**src/rtl/div_unsigned_seq.sv**
```systemverilog
// Sequential unsigned restoring divider: one quotient bit per clock,
// registered quotient/remainder with a single-cycle done pulse.
module div_unsigned_seq #(
    parameter int WIDTH = 8
) (
    input  logic             clk,
    input  logic             rst_n,
    input  logic             start,
    input  logic [WIDTH-1:0] a,
    input  logic [WIDTH-1:0] b,
    output logic             busy,
    output logic             done,
    output logic [WIDTH-1:0] q,
    output logic [WIDTH-1:0] r,
    output logic             div_zero
);

    localparam int CW = (WIDTH > 2) ? $clog2(WIDTH) : 1;
    localparam logic [CW-1:0] LAST = CW'(WIDTH - 1);

    typedef enum logic {
        S_IDLE,
        S_CALC
    } state_t;

    state_t r_state;
    state_t w_state_next;
    logic   w_accept;
    logic   w_last;

    logic [WIDTH-1:0] r_dvd;
    logic [WIDTH-1:0] r_dsr;
    logic [WIDTH-1:0] r_rem;
    logic [CW-1:0]    r_cnt;
    logic             r_dz_pend;
    logic [WIDTH-1:0] r_q;
    logic [WIDTH-1:0] r_r;
    logic             r_dz;
    logic             r_done;

    logic [WIDTH:0]   w_rem_sh;
    logic [WIDTH-1:0] w_diff;
    logic             w_ge;
    logic [WIDTH-1:0] w_rem_nx;
    logic [WIDTH-1:0] w_dvd_nx;

    always_ff @(posedge clk or negedge rst_n) begin
        if (!rst_n) begin
            r_state <= S_IDLE;
        end else begin
            r_state <= w_state_next;
        end
    end

    always_comb begin
        w_state_next = r_state;
        w_accept     = 1'b0;
        w_last       = 1'b0;
        unique case (r_state)
            S_IDLE: begin
                if (start) begin
                    w_state_next = S_CALC;
                    w_accept     = 1'b1;
                end
            end
            S_CALC: begin
                if (r_cnt == LAST) begin
                    w_state_next = S_IDLE;
                    w_last       = 1'b1;
                end
            end
            default: w_state_next = S_IDLE;
        endcase
    end

    // The partial remainder stays below the divisor, so the shifted
    // value needs WIDTH+1 bits but the stored one only WIDTH.
    assign w_rem_sh = {r_rem, r_dvd[WIDTH-1]};
    assign w_ge     = (w_rem_sh >= {1'b0, r_dsr});
    assign w_diff   = w_rem_sh[WIDTH-1:0] - r_dsr;
    assign w_rem_nx = w_ge ? w_diff : w_rem_sh[WIDTH-1:0];
    assign w_dvd_nx = {r_dvd[WIDTH-2:0], w_ge};

    always_ff @(posedge clk or negedge rst_n) begin
        if (!rst_n) begin
            r_dvd     <= '0;
            r_dsr     <= '0;
            r_rem     <= '0;
            r_cnt     <= '0;
            r_dz_pend <= 1'b0;
        end else if (w_accept) begin
            r_dvd     <= a;
            r_dsr     <= b;
            r_rem     <= '0;
            r_cnt     <= '0;
            r_dz_pend <= (b == '0);
        end else if (r_state == S_CALC) begin
            r_dvd     <= w_dvd_nx;
            r_rem     <= w_rem_nx;
            r_cnt     <= r_cnt + 1'b1;
        end
    end

    always_ff @(posedge clk or negedge rst_n) begin
        if (!rst_n) begin
            r_q    <= '0;
            r_r    <= '0;
            r_dz   <= 1'b0;
            r_done <= 1'b0;
        end else begin
            r_done <= w_last;
            if (w_last) begin
                r_q  <= w_dvd_nx;
                r_r  <= w_rem_nx;
                r_dz <= r_dz_pend;
            end
        end
    end

    assign busy     = (r_state == S_CALC);
    assign done     = r_done;
    assign q        = r_q;
    assign r        = r_r;
    assign div_zero = r_dz;

endmodule

```
**config.mk**
```make
export PLATFORM = ihp-sg13g2
export DESIGN_NAME = div_unsigned_seq
export DESIGN_NICKNAME = d
export VERILOG_FILES = /design/src/rtl/div_unsigned_seq.sv
export SDC_FILE = /design/constraint.sdc
export NUM_CORES = 1
export LEC_CHECK = 0
export ABC_AREA = 1
export BUFFER_PORTS_ARGS = -buffer_cell sg13g2_buf_4
export CAP_MARGIN = 20
export CORE_UTILIZATION = 40
export CTS_CLUSTER_SIZE = 4
export DETAILED_ROUTE_END_ITERATION = 10
export HOLD_SLACK_MARGIN = 0.03
export PLACE_DENSITY_LB_ADDON = 0.25
export SLEW_MARGIN = 30
export SYNTH_ARGS = -nofsm -noshare
export SYNTH_HDL_FRONTEND = slang
export SYNTH_SLANG_ARGS = --single-unit
```
**constraint.sdc**
```tcl
create_clock -name clk -period 2 [get_ports clk]
set_input_delay 0.1 -clock clk [delete_from_list [all_inputs] [get_ports clk]]
set_output_delay 0.1 -clock clk [all_outputs]
set_load 0.03 [all_outputs]
```
### Word-level counts from Yosys, hierarchy flattened

Cells that the tools add are included.

| storage, ports and cells | value |
|---|---|
| bits in registers | 47 |
| input bits | 19 |
| output and inout bits | 19 |

| cells by class | value |
|---|---|
| equality and inequality tests | 1 |
| reductions and logical operators | 2 |
| order comparisons | 1 |
| muxes and demuxes | 13 |
| add/subtract/negate cells | 2 |
| bitwise logic cells | 1 |

Operator list:

| operator | count |
|---|---|
| 2-to-1 mux 8 bit | 5 |
| greater-or-equal comparator 9 x 8 -> 1 bit | 1 |
| zero test 8 bit | 1 |
| subtractor 8 bit | 1 |
| 2-to-1 mux 3 bit | 2 |
| 2-to-1 mux 1 bit | 5 |
| adder 3 x 1 -> 3 bit, second input constant | 1 |
| == test 3 bit, second input constant | 1 |
| case mux 1 bit (2 select lines) | 1 |
| nonzero test 2 bit | 1 |
| NOT 1 bit | 1 |

### Logic depth before layout (Yosys ltp)

Gate-level depths: netlist (run 1).

| logic depth | value |
|---|---|
| word-level depth | 4 |
| gate-level depth with buffers | 17 |

### Worst setup path before layout (run 1)

No wires, ideal clock.

| timing | value |
|---|---|
| path type | reg2reg |
| from | reg r_dsr[0] |
| to | reg r_r[6] (netlist: r[6]) |
| library setup time | 122 ps |
| path buffers | 0 |
| period minus slack after synthesis | 1308 ps |
| arrival | 1186 ps |
| data required time | 1878 ps |
| slack | 692 ps |
| stages on the path, launching flop included | 18 |
| path through | dfrbpq_1 > inv_4 > nor2_2 > o21ai_1 > nand2_1 > nand2_2 > nand2_2 > nand2_2 > nand2_2 > nand2_2 > nand2_2 > nand3_1 > nand3_1 > nand2_2 > inv_4 > nand2_2 > nand3_1 > o21ai_1 |

| between the ends | value |
|---|---|
| word-level cells in the longest chain between the ends | 2 |
| elaborated cells on any way between the ends | 3 |
| classes of those cells | 1 x add/sub; 1 x order compare; 1 x mux |

Ends and longest elaborated chain:

| what | line | text |
|---|---|---|
| from (decl) | 32 | `logic [WIDTH-1:0] r_dsr;` |
| from (signal assigned) | 87 | `r_dsr <= '0;` |
| from (signal assigned) | 93 | `r_dsr <= b;` |
| subtractor 8 bit / greater-or-equal comparator 9 x 8 -> 1 bit (equally long branches) | 80, 79 |  |
| 2-to-1 mux 8 bit * | 81 | `assign w_rem_nx = w_ge ? w_diff : w_rem_sh[WIDTH-1:0];` |
| to (signal assigned) | 114 | `r_r <= w_rem_nx;` |
| to (decl) | 37 | `logic [WIDTH-1:0] r_r;` |

Mark *: on every way between the ends. The rest lies on a longest branch, timed or not.
A chain may end at the register's enable or synchronous reset.

### Worst setup path in the final report (run 1)

Same ends and word-level chain as after synthesis.

==> results of run 1 <==
==> per-layer routing <==
layer | vias up | wire length, um | GRT usage, % | part of all wire [%]
Metal2 | 727 | 4050 | 15.1 | 58
Metal4 | 2 | 83 | 0 | 1.2
Metal5 | - | 48 | 0 | 0.68
Metal1 | 964 | - | - | -
Metal3 | 16 | 2830 | 8.33 | 40
==> power breakdown <==
part	switching (mW)	total, mW	internal (mW)
logic	0.776	1.39	0.617
registers	0.190	2.06	1.87
clock network	0.197	0.365	0.167
==> area by class of cell <==
type                    instances  area [sq um]  share of cell area, %
clock buffers                   9           131                   2.69
repair buffers                 56           693                   14.3
multi-input cells             175          1600                   33.0
inverters                      20           122                   2.50
flip-flops and latches         47          2300                   47.4
clock inverters                 1          5.44                  0.112
==> path summary, 6_finish.rpt <==
path                            startpoint  endpoint  slack, ps  cells after the start
worst max-delay path              r_dsr[0]      r[6]        400                     18
worst min-delay path                  b[4]  r_dsr[4]         50                      3
worst max register to register    r_dsr[0]      r[6]        400                     18
worst min register to register        r[0]      r[0]        300                      2
max in group asynchronous            rst_n  r_dvd[3]       1620                      2
min in group asynchronous            rst_n      r[1]         70                      1
==> worst max-delay path: stages, from the launching register on <==
cell and delay, ps:
dfrbpq_1 220, inv_4 40, nor2_2 40, o21ai_1 130, nand2_1 90, nand2_2 50
nand2_2 50, nand2_2 50, nand2_2 50, nand2_2 50, nand2_2 50, nand3_1 50
nand3_1 110, nand2_2 90, buf_1 160, inv_4 90, nand2_2 40, nand3_1 60
o21ai_1 50
==> placed cells by master, fill, tap and decap left out <==
| cell type | instances |
|---|---|
| nand2_1 | 72 |
| dfrbpq_1 | 47 |
| buf_4 | 46 |
| nand3_1 | 27 |
| inv_1 | 18 |
| buf_1 | 17 |
| nor2_1 | 15 |
| a21oi_1 | 12 |
| o21ai_1 | 9 |
| xnor2_1 | 9 |
| nand2_2 | 8 |
| mux2_1 | 7 |
| nand2b_2 | 5 |
| inv_4 | 2 |
| nor2_2 | 2 |
| nor2b_1 | 2 |
| dlygate4sd3_1 | 2 |
| and3_1 | 1 |
| inv_2 | 1 |
| xor2_1 | 1 |
| a22oi_1 | 1 |
| or2_1 | 1 |
| nand3b_1 | 1 |
| nor4_1 | 1 |
| nor3_1 | 1 |
==> cells in the mapped netlist (all sizes together) <==
cell	n	area share (%)
nor2b	2	0.45
buf	6	1.2
xnor2	9	3.2
or2	1	0.22
xor2	1	0.36
o21ai	9	2.0
a22oi	1	0.27
inv	20	3.0
nor4	1	0.27
dfrbpq	47	57
nor2	17	3.2
mux2	7	3.1
a21oi	12	2.7
nand3b	1	0.31
nand2b	5	1.8
nor3	1	0.22
nand2	80	15
and3	1	0.31
nand3	27	6.0
==> cells by family after synthesis <==
| family | after synthesis | share of synthesized area [%] |
|---|---|---|
| flip-flops | 47 | 56.5 |
| AND/OR/NAND/NOR | 136 | 27.7 |
| XOR/XNOR | 10 | 3.56 |
| multiplexers | 7 | 3.12 |
| AO/OA/AOI/OAI | 22 | 4.94 |
| buffers and inverters | 26 | 4.14 |
==> flip-flops by register name, summed over array words and instances, names as in the netlist <==
signal     cells
r_cnt          3
done           1
r_dvd          8
busy           1
q              8
r_dsr          8
div_zero       1
r_rem          8
r_dz_pend      1
r              8
==> through the flow <==
stage / util [%] / cells / setup WS (ps) / total power [mW] / hold slack, ps
after floorplan: - / 248 / 692 / 3.02 / 197
after global placement: 47.6 / 296 / 473 / 3.46 / 281
after detailed placement: 47.6 / 296 / 394 / 3.48 / 285
after CTS: 48.9 / 306 / 384 / 3.85 / 35.5
after global routing: 49.3 / 308 / 199 / 4.07 / 32.4
final: 49.3 / 308 / 398 / 3.81 / 46.2
==> impl_metrics.ini, run 1 <==
[route]
dr.pass1.iters = 4
drc = 0
ant_nets = 0
via_count = 1709
wirelength_mm = 7.01
first_iter_violations = 87
vias_per_cell = 5.55
avgRoutedWirePerCell_um = 22.8

[setup_path]
cp.required_ps = 2100
worst_ep_arrival_time_ps = 1700
cp-start-kind = register
crit_type = reg -> reg
crit_fanout = 7
crit_path_end_kind = register

[timing]
drv_fanout = 0
finalClockSkew_ps = 5.84
worst_pin_slew_ps = 322
rsz0062_at_grt = false
slew_viol_final = 0
hold_viol_final = 0
fin_crit_sh_pct = 80.1
final.min_clock_period_ps = 1600
setup_viol_count_final = 0
max_slew_margin_pct = 87.2
max_clock_freq_ghz = 0.624
tns_ps = 0

[placed_design]
placed_cell_area_sq_um = 4690
dp_hpwl_mm = 5.43
place.gp.congestion = 0.459
port_buffers = 37

[yosys]
yosys_warnings = 1
avgSynthCellArea_sq_um = 16.4
ys_seq_area_share_pct = 56.5
synth_fp_nets = 267
synth_cell_type_count = 24
synth_seq_cells = 47
syn-instance-count = 248
synth.cell_area_sq_um = 4080

[power_and_ir_drop]
power.leakage_nw = 336
power_density_nw_per_um2 = 785
irDropWorstVdd_mv = 5.82

[die]
die_w_um = 136
die_y_um = 136
ios = 38
core_sq_um = 9860
initial_core_util_pct = 41.3
die-area_sq_um = 18500
taps = 0
num_rows = 26

[cts]
cts.hold.buffers_added = 0
h-tree-depth = 3
cts_tree = built
clockBufferDepth = 2
cts_setup_buffers = 0
root_buffer = buf_4
clkTransAtPathRegs_ps = 50
cts_sinks = 47
cts_resized = 0
clk_latency_ps = 230
cts_made_buffers = 9

[final_layout]
area_delta_synth_final_pct = 19.2
n_antenna_cell = 0
final_nets = 328
drive_above_1_share_pct = 20.8
finalInstanceArea_sq_um = 4860
fillers = 594

[global_route]
grt_max_degree = 9
grt_pass1_wl_mm = 11.2
grt_pass1_vias = 1786
antenna_found_initial = 0
grt_use_total_pct = 5.65
overflow = 0

[job]
max-cap-violations = 0

[status]
status = finished clean

[hold_path]
hold_class = in -> reg
Power figures use the tool's default switching activity.
==> run 2: changes to the inputs <==
--- a/config.mk
+++ b/config.mk
@@ -5,7 +5,7 @@
 export SDC_FILE = /design/constraint.sdc
 export NUM_CORES = 1
 export LEC_CHECK = 0
-export ABC_AREA = 1
+export ABC_AREA = 0
 export BUFFER_PORTS_ARGS = -buffer_cell sg13g2_buf_4
 export CAP_MARGIN = 20
 export CORE_UTILIZATION = 40
==> constraint.sdc (replaced) <==
create_clock -name clk -period 1.6 [get_ports clk]
set_input_delay 0.08 -clock clk [delete_from_list [all_inputs] [get_ports clk]]
set_output_delay 0.08 -clock clk [all_outputs]
set_load 0.03 [all_outputs]
==> impl_metrics.ini, run 2 <==
[status]
status = finished clean

[yosys]
synth_comb_area_leader = simple AND/OR/NAND/NOR gates
synth-xor-area-share_pct = 2.54
synth.area.top_cells = dfrbpq_1 50%, o21ai_1 8.1%, nand2_1 5.1%, mux2_1 4.8%, or4_1 4.4%
synth.area.mux_share_pct = 4.76
yosys.area.top_type_share_pct = 50.3
synth_top_area_cell = dfrbpq_1
yosys.area_share.simple_pct = 24.9
avgSynthCellArea_sq_um = 16.6
ys_top_cells_by_count = 47 x dfrbpq_1, 41 x o21ai_1, 32 x nand2_1
synth.cell_area_sq_um = 4580
synth_top_flop_cell = dfrbpq_1
synth_cell_type_count = 30
synth_fp_nets = 295
ys_seq_area_share_pct = 50.3
synth_compound_area_share_pct = 12.6
syn-instance-count = 276
yosys_warnings = 1
yosysMostFrequentCell = dfrbpq_1
synth_seq_cells = 47

[power_and_ir_drop]
irDropWorstVdd_mv = 7.47
power_density_nw_per_um2 = 998
power_frac_comb_pct = 43.2
seq_power_share_pct = 48.4
sw_frac_of_total_pct = 33.1
p_clk_share_pct = 8.4
p_switching_mw = 1.81
p_int_mw = 3.67
power.leakage_nw = 367

[placed_design]
dp_hpwl_mm = 6.21
place.gp.congestion = 0.489
placed_cell_area_sq_um = 5210
port_buffers = 37

[die]
die-area_sq_um = 20200
num_rows = 27
core_sq_um = 10900
ios = 38
taps = 0
die_y_um = 142
die_w_um = 142
initial_core_util_pct = 42.1

[final_layout]
final_cell_mix = 47 x buf_4, 46 x dfrbpq_1, 41 x o21ai_1
drive_above_1_share_pct = 14.5
area_delta_synth_final_pct = 19.9
n_antenna_cell = 0
finalInstanceArea_sq_um = 5490
final_nets = 371
layout.cells.most_common = buf_4
fillers = 647

[route]
via_count = 2075
avgRoutedWirePerCell_um = 22.6
drc = 0
first_iter_violations = 151
vias_per_cell = 5.91
ant_nets = 0
dr.pass1.iters = 4
wirelength_mm = 7.92

[cts]
clkTransAtPathRegs_ps = 50
cts_made_buffers = 9
h-tree-depth = 3
root_buffer = buf_4
cts_sinks = 47
clk_latency_ps = 240
clockBufferDepth = 2
cts_tree = built

[setup_path]
rr_worst_depth = 9
reg2reg_to = r[1]
cp-start-kind = register
cp.depth = 9
crit_path_end_kind = register
crit_start = r_rem[1]
path_buf_inv = 2
crit_chain = nand2b_1 > a21oi_1 > a21o_1 > o21ai_1 > nand4_1 > buf_4 > buf_1 > or4_1 > nand3_1
cpPeakStageDelay_ps = 220
cp-endpoint = r[1]
cpLargestDelayFamily = simple AND/OR/NAND/NOR gates
crit_fanout = 8
worst_ep_arrival_time_ps = 1610
crit_type = reg -> reg
r2r-start = r_rem[1]
ff2ff_setup_slack_ps = 100
cp.required_ps = 1710
crit_slowest_cell = dfrbpq_1

[timing]
hold_viol_final = 0
setup_viol_count_final = 0
final.min_clock_period_ps = 1500
max_slew_margin_pct = 85.9
worst_pin_slew_ps = 354
finalClockSkew_ps = 7.79
fin_crit_sh_pct = 93.7
tns_ps = 0
drv_fanout = 0
slew_viol_final = 0
max_clock_freq_ghz = 0.667
rsz0062_at_grt = false

[global_route]
overflow = 0
grt_pass1_vias = 2090
grt_use_total_pct = 5.58
antenna_found_initial = 0
grt_pass1_wl_mm = 12.7
grt_max_degree = 9

[job]
max-cap-violations = 0

[hold_path]
hold_class = in -> reg
hp-start = a[3]
run 2: cell type report:
class / count / area, sq um / area share, %
Inverter: 12 / 65.3 / 1.19
Clock buffer: 9 / 131 / 2.38
Clock inverter: 1 / 5.44 / 0.0992
Timing Repair Buffer: 80 / 931 / 17.0
Sequential cell: 47 / 2300 / 42.0
Multi-Input combinational cell: 202 / 2050 / 37.4
run 2: power by group through the flow:
stage | clock network (mW) | logic, mW | registers, mW
detailed placement | 0 | 2.35 | 2.68
global route | 0.521 | 2.63 | 2.71
finish | 0.459 | 2.36 | 2.65
global placement | 0 | 2.31 | 2.67
CTS | 0.472 | 2.36 | 2.66
floorplan | 0 | 1.66 | 2.77
run 2: worst min path at each step:
stage | endpoint | slack (ps) | cells past startpoint
2_1_floorplan | busy | 180 | 0
3_3_place_gp | r_dsr[2] | 250 | 3
3_5_place_dp | r_dsr[2] | 250 | 3
4_1_cts | r_dsr[4] | 40 | 2
5_1_grt | r_dvd[7] | 40 | 3
6_report | r_dvd[3] | 60 | 3
run 2: cell families after synthesis:
| family | after synthesis |
|---|---|
| AOI/OAI and AO/OA | 60 |
| muxes | 12 |
| buffers and inverters | 27 |
| xor gates and xnor gates | 8 |
| DFF | 47 |
| and+or+nand+nor | 122 |
run 2: timing repair:
item,4_1_cts,5_1_grt
endpoints found under the hold margin,6,2
hold buffers,6,2
setup endpoints to repair,0,7
gates resized for setup,0,2
setup buffers,0,1
run 2: tightest hold or removal path, stage by stage:
cell and delay [ps]:
buf_4 60, a21oi_1 80, o21ai_1 50
run 2: layer usage:
layer | track usage, % | up-vias | wire length [um]
Metal1 | - | 1147 | -
Metal2 | 13.9 | 906 | 4340
Metal3 | 8.96 | 22 | 3540
Metal4 | 0 | 0 | 40
Metal5 | 0 | - | 0
run 2: through the flow:
stage / setup WS (ps) / power [mW] / cells / utilization (%) / hold WS, ps
2_1_floorplan: 308 / 4.43 / 276 / - / 176
3_3_place_gp: 143 / 4.98 / 332 / 47.9 / 245
3_5_place_dp: 103 / 5.03 / 332 / 47.9 / 247
4_1_cts: 88.5 / 5.50 / 348 / 50.1 / 35.9
5_1_grt: 20.3 / 5.86 / 351 / 50.5 / 43.8
6_report: 101 / 5.48 / 351 / 50.5 / 61.3
==> run 3: changes to the inputs <==
--- a/config.mk
+++ b/config.mk
@@ -13,6 +13,7 @@
 export DETAILED_ROUTE_END_ITERATION = 10
 export HOLD_SLACK_MARGIN = 0.03
 export PLACE_DENSITY_LB_ADDON = 0.25
+export SETUP_SLACK_MARGIN = 0.02
 export SLEW_MARGIN = 30
 export SYNTH_ARGS = -nofsm -noshare
 export SYNTH_HDL_FRONTEND = slang
==> constraint.sdc (replaced) <==
create_clock -name clk -period 1.84 [get_ports clk]
set_input_delay 0.092 -clock clk [delete_from_list [all_inputs] [get_ports clk]]
set_output_delay 0.092 -clock clk [all_outputs]
set_load 0.03 [all_outputs]
==> impl_metrics.ini, run 3 (synthesized netlist as in run 2, its figures left out) <==
[timing]
final.min_clock_period_ps = 1650
rsz0062_at_grt = false
slew_viol_final = 0
max_slew_margin_pct = 87.4
fin_crit_sh_pct = 89.9
setup_viol_count_final = 0
hold_viol_final = 0
tns_ps = 0
drv_fanout = 0
worst_pin_slew_ps = 315
max_clock_freq_ghz = 0.604
finalClockSkew_ps = 6.18

[cts]
clk_latency_ps = 230
clkTransAtPathRegs_ps = 50
cts_made_buffers = 9
cts_tree = built
cts_sinks = 47
clockBufferDepth = 2
h-tree-depth = 3
root_buffer = buf_4

[placed_design]
place.gp.congestion = 0.485
dp_hpwl_mm = 6.08
port_buffers = 37

[setup_path]
worst_ep_arrival_time_ps = 1770
cpPeakStageDelay_ps = 310
crit_slowest_cell = nand4_1
crit_path_end_kind = register
crit_chain = nand2b_1 > a221oi_1 > or3_1 > o21ai_1 > nand4_1 > buf_1 > or4_1 > nand3_1
crit_fanout = 8
cp-start-kind = register
crit_type = reg -> reg
cp.required_ps = 1950

[power_and_ir_drop]
sw_frac_of_total_pct = 33.1
power.leakage_nw = 368
power_frac_comb_pct = 42.6
irDropWorstVdd_mv = 8.37
p_switching_mw = 1.56
p_clk_share_pct = 8.6
seq_power_share_pct = 48.8
power_density_nw_per_um2 = 866
p_int_mw = 3.15

[final_layout]
layout.cells.most_common = dfrbpq_1
fin_util_pct = 49.9
final_nets = 365
n_antenna_cell = 0
drive_above_1_share_pct = 13.9
final_cell_mix = 47 x dfrbpq_1, 46 x buf_4, 41 x o21ai_1
area_delta_synth_final_pct = 18.7
fillers = 653

[global_route]
grt_pass1_wl_mm = 12.8
antenna_found_initial = 0
overflow = 0
grt_max_degree = 9
grt_pass1_vias = 2095
grt_use_total_pct = 5.66
grt_use_metal4_pct = 0
grt-busiest-layer = Metal2
use_metal2_pct = 14.1
gr-usage-metal3_pct = 9.05

[die]
ios = 38
initial_core_util_pct = 42.1
core_sq_um = 10900
taps = 0
die_w_um = 142
num_rows = 27
die-area_sq_um = 20200
die_y_um = 142

[hold_path]
hold_class = in -> async

[job]
max-cap-violations = 0

[status]
status = finished clean

[route]
drc = 0
wirelength_mm = 7.77
avgRoutedWirePerCell_um = 22.5
dr.pass1.iters = 4
via_count = 2024
ant_nets = 0
first_iter_violations = 99
vias_per_cell = 5.87
-- run 3: cell count changes in the layout (fill, tap and decap cells not counted) --
cell / before / now
dfrbpq_1: 46 / 47
buf_1: 33 / 29
buf_4: 47 / 46
buf_2: 1 / 0
dfrbpq_2: 1 / 0
-- run 3: per-layer routing --
metal / wire length, um / vias up
Metal5: 0 / -
Metal4: 86 / 0
Metal3: 3490 / 18
Metal2: 4190 / 872
Metal1: - / 1134
-- run 3: per-stage QoR --
stage               total power [mW]  area [sq um]  hold WS [ps]  instances  worst slack (ps)
floorplan                       3.85          4580           188        276               548
global placement                4.29          5170           257        327               310
detailed placement              4.33          5170           258        327               194
CTS                             4.75          5400          45.1        343               163
global route                    5.06          5430          44.9        345              23.6
finish                          4.70          5430          70.7        345               185
-- run 3: layout make-up --
| cell class | instances | area, sq um | share of cell area, % |
|---|---|---|---|
| sequential | 47 | 2300 | 42.4 |
| multi-input combinational | 202 | 2050 | 37.7 |
| timing repair buffer | 74 | 878 | 16.2 |
| clock buffer | 9 | 131 | 2.40 |
| inverter | 12 | 65.3 | 1.20 |
| clock inverter | 1 | 5.44 | 0.100 |
-- run 3: path summary, 6_finish.rpt --
path | start | end | slack, ps | cells past startpoint
max in group asynchronous | rst_n | r_dsr[1] | 1240 | 3
min in group clk | a[1] | r_dvd[1] | 80 | 3
max | r_rem[3] | r[5] | 190 | 8
max reg2reg | r_rem[3] | r[5] | 190 | 8
min | rst_n | r_rem[0] | 70 | 1
min reg2reg | div_zero | div_zero | 290 | 2
-- run 3: power by group through the flow --
stage / Sequential (mW) / Clock, mW / Combinational (mW)
3_3_place_gp: 2.31 / 0 / 1.97
3_5_place_dp: 2.32 / 0 / 2.01
5_1_grt: 2.35 / 0.464 / 2.24
6_report: 2.30 / 0.404 / 2.00
4_1_cts: 2.31 / 0.416 / 2.03
2_1_floorplan: 2.41 / 0 / 1.45
-- run 3: repair_timing --
action	CTS	global route
hold buffers	6	2
setup endpoints to repair	0	2
hold endpoints to repair	6	2
resized for setup	0	0
setup buffers	0	0
-- run 3: worst max-delay path: cells and delay by family, from the launching register on --
| kind | cells | cell delay [ps] |
|---|---|---|
| simple gates | 5 | 910 |
| flops | 1 | 250 |
| buf+inv | 1 | 220 |
| compound gates | 2 | 160 |
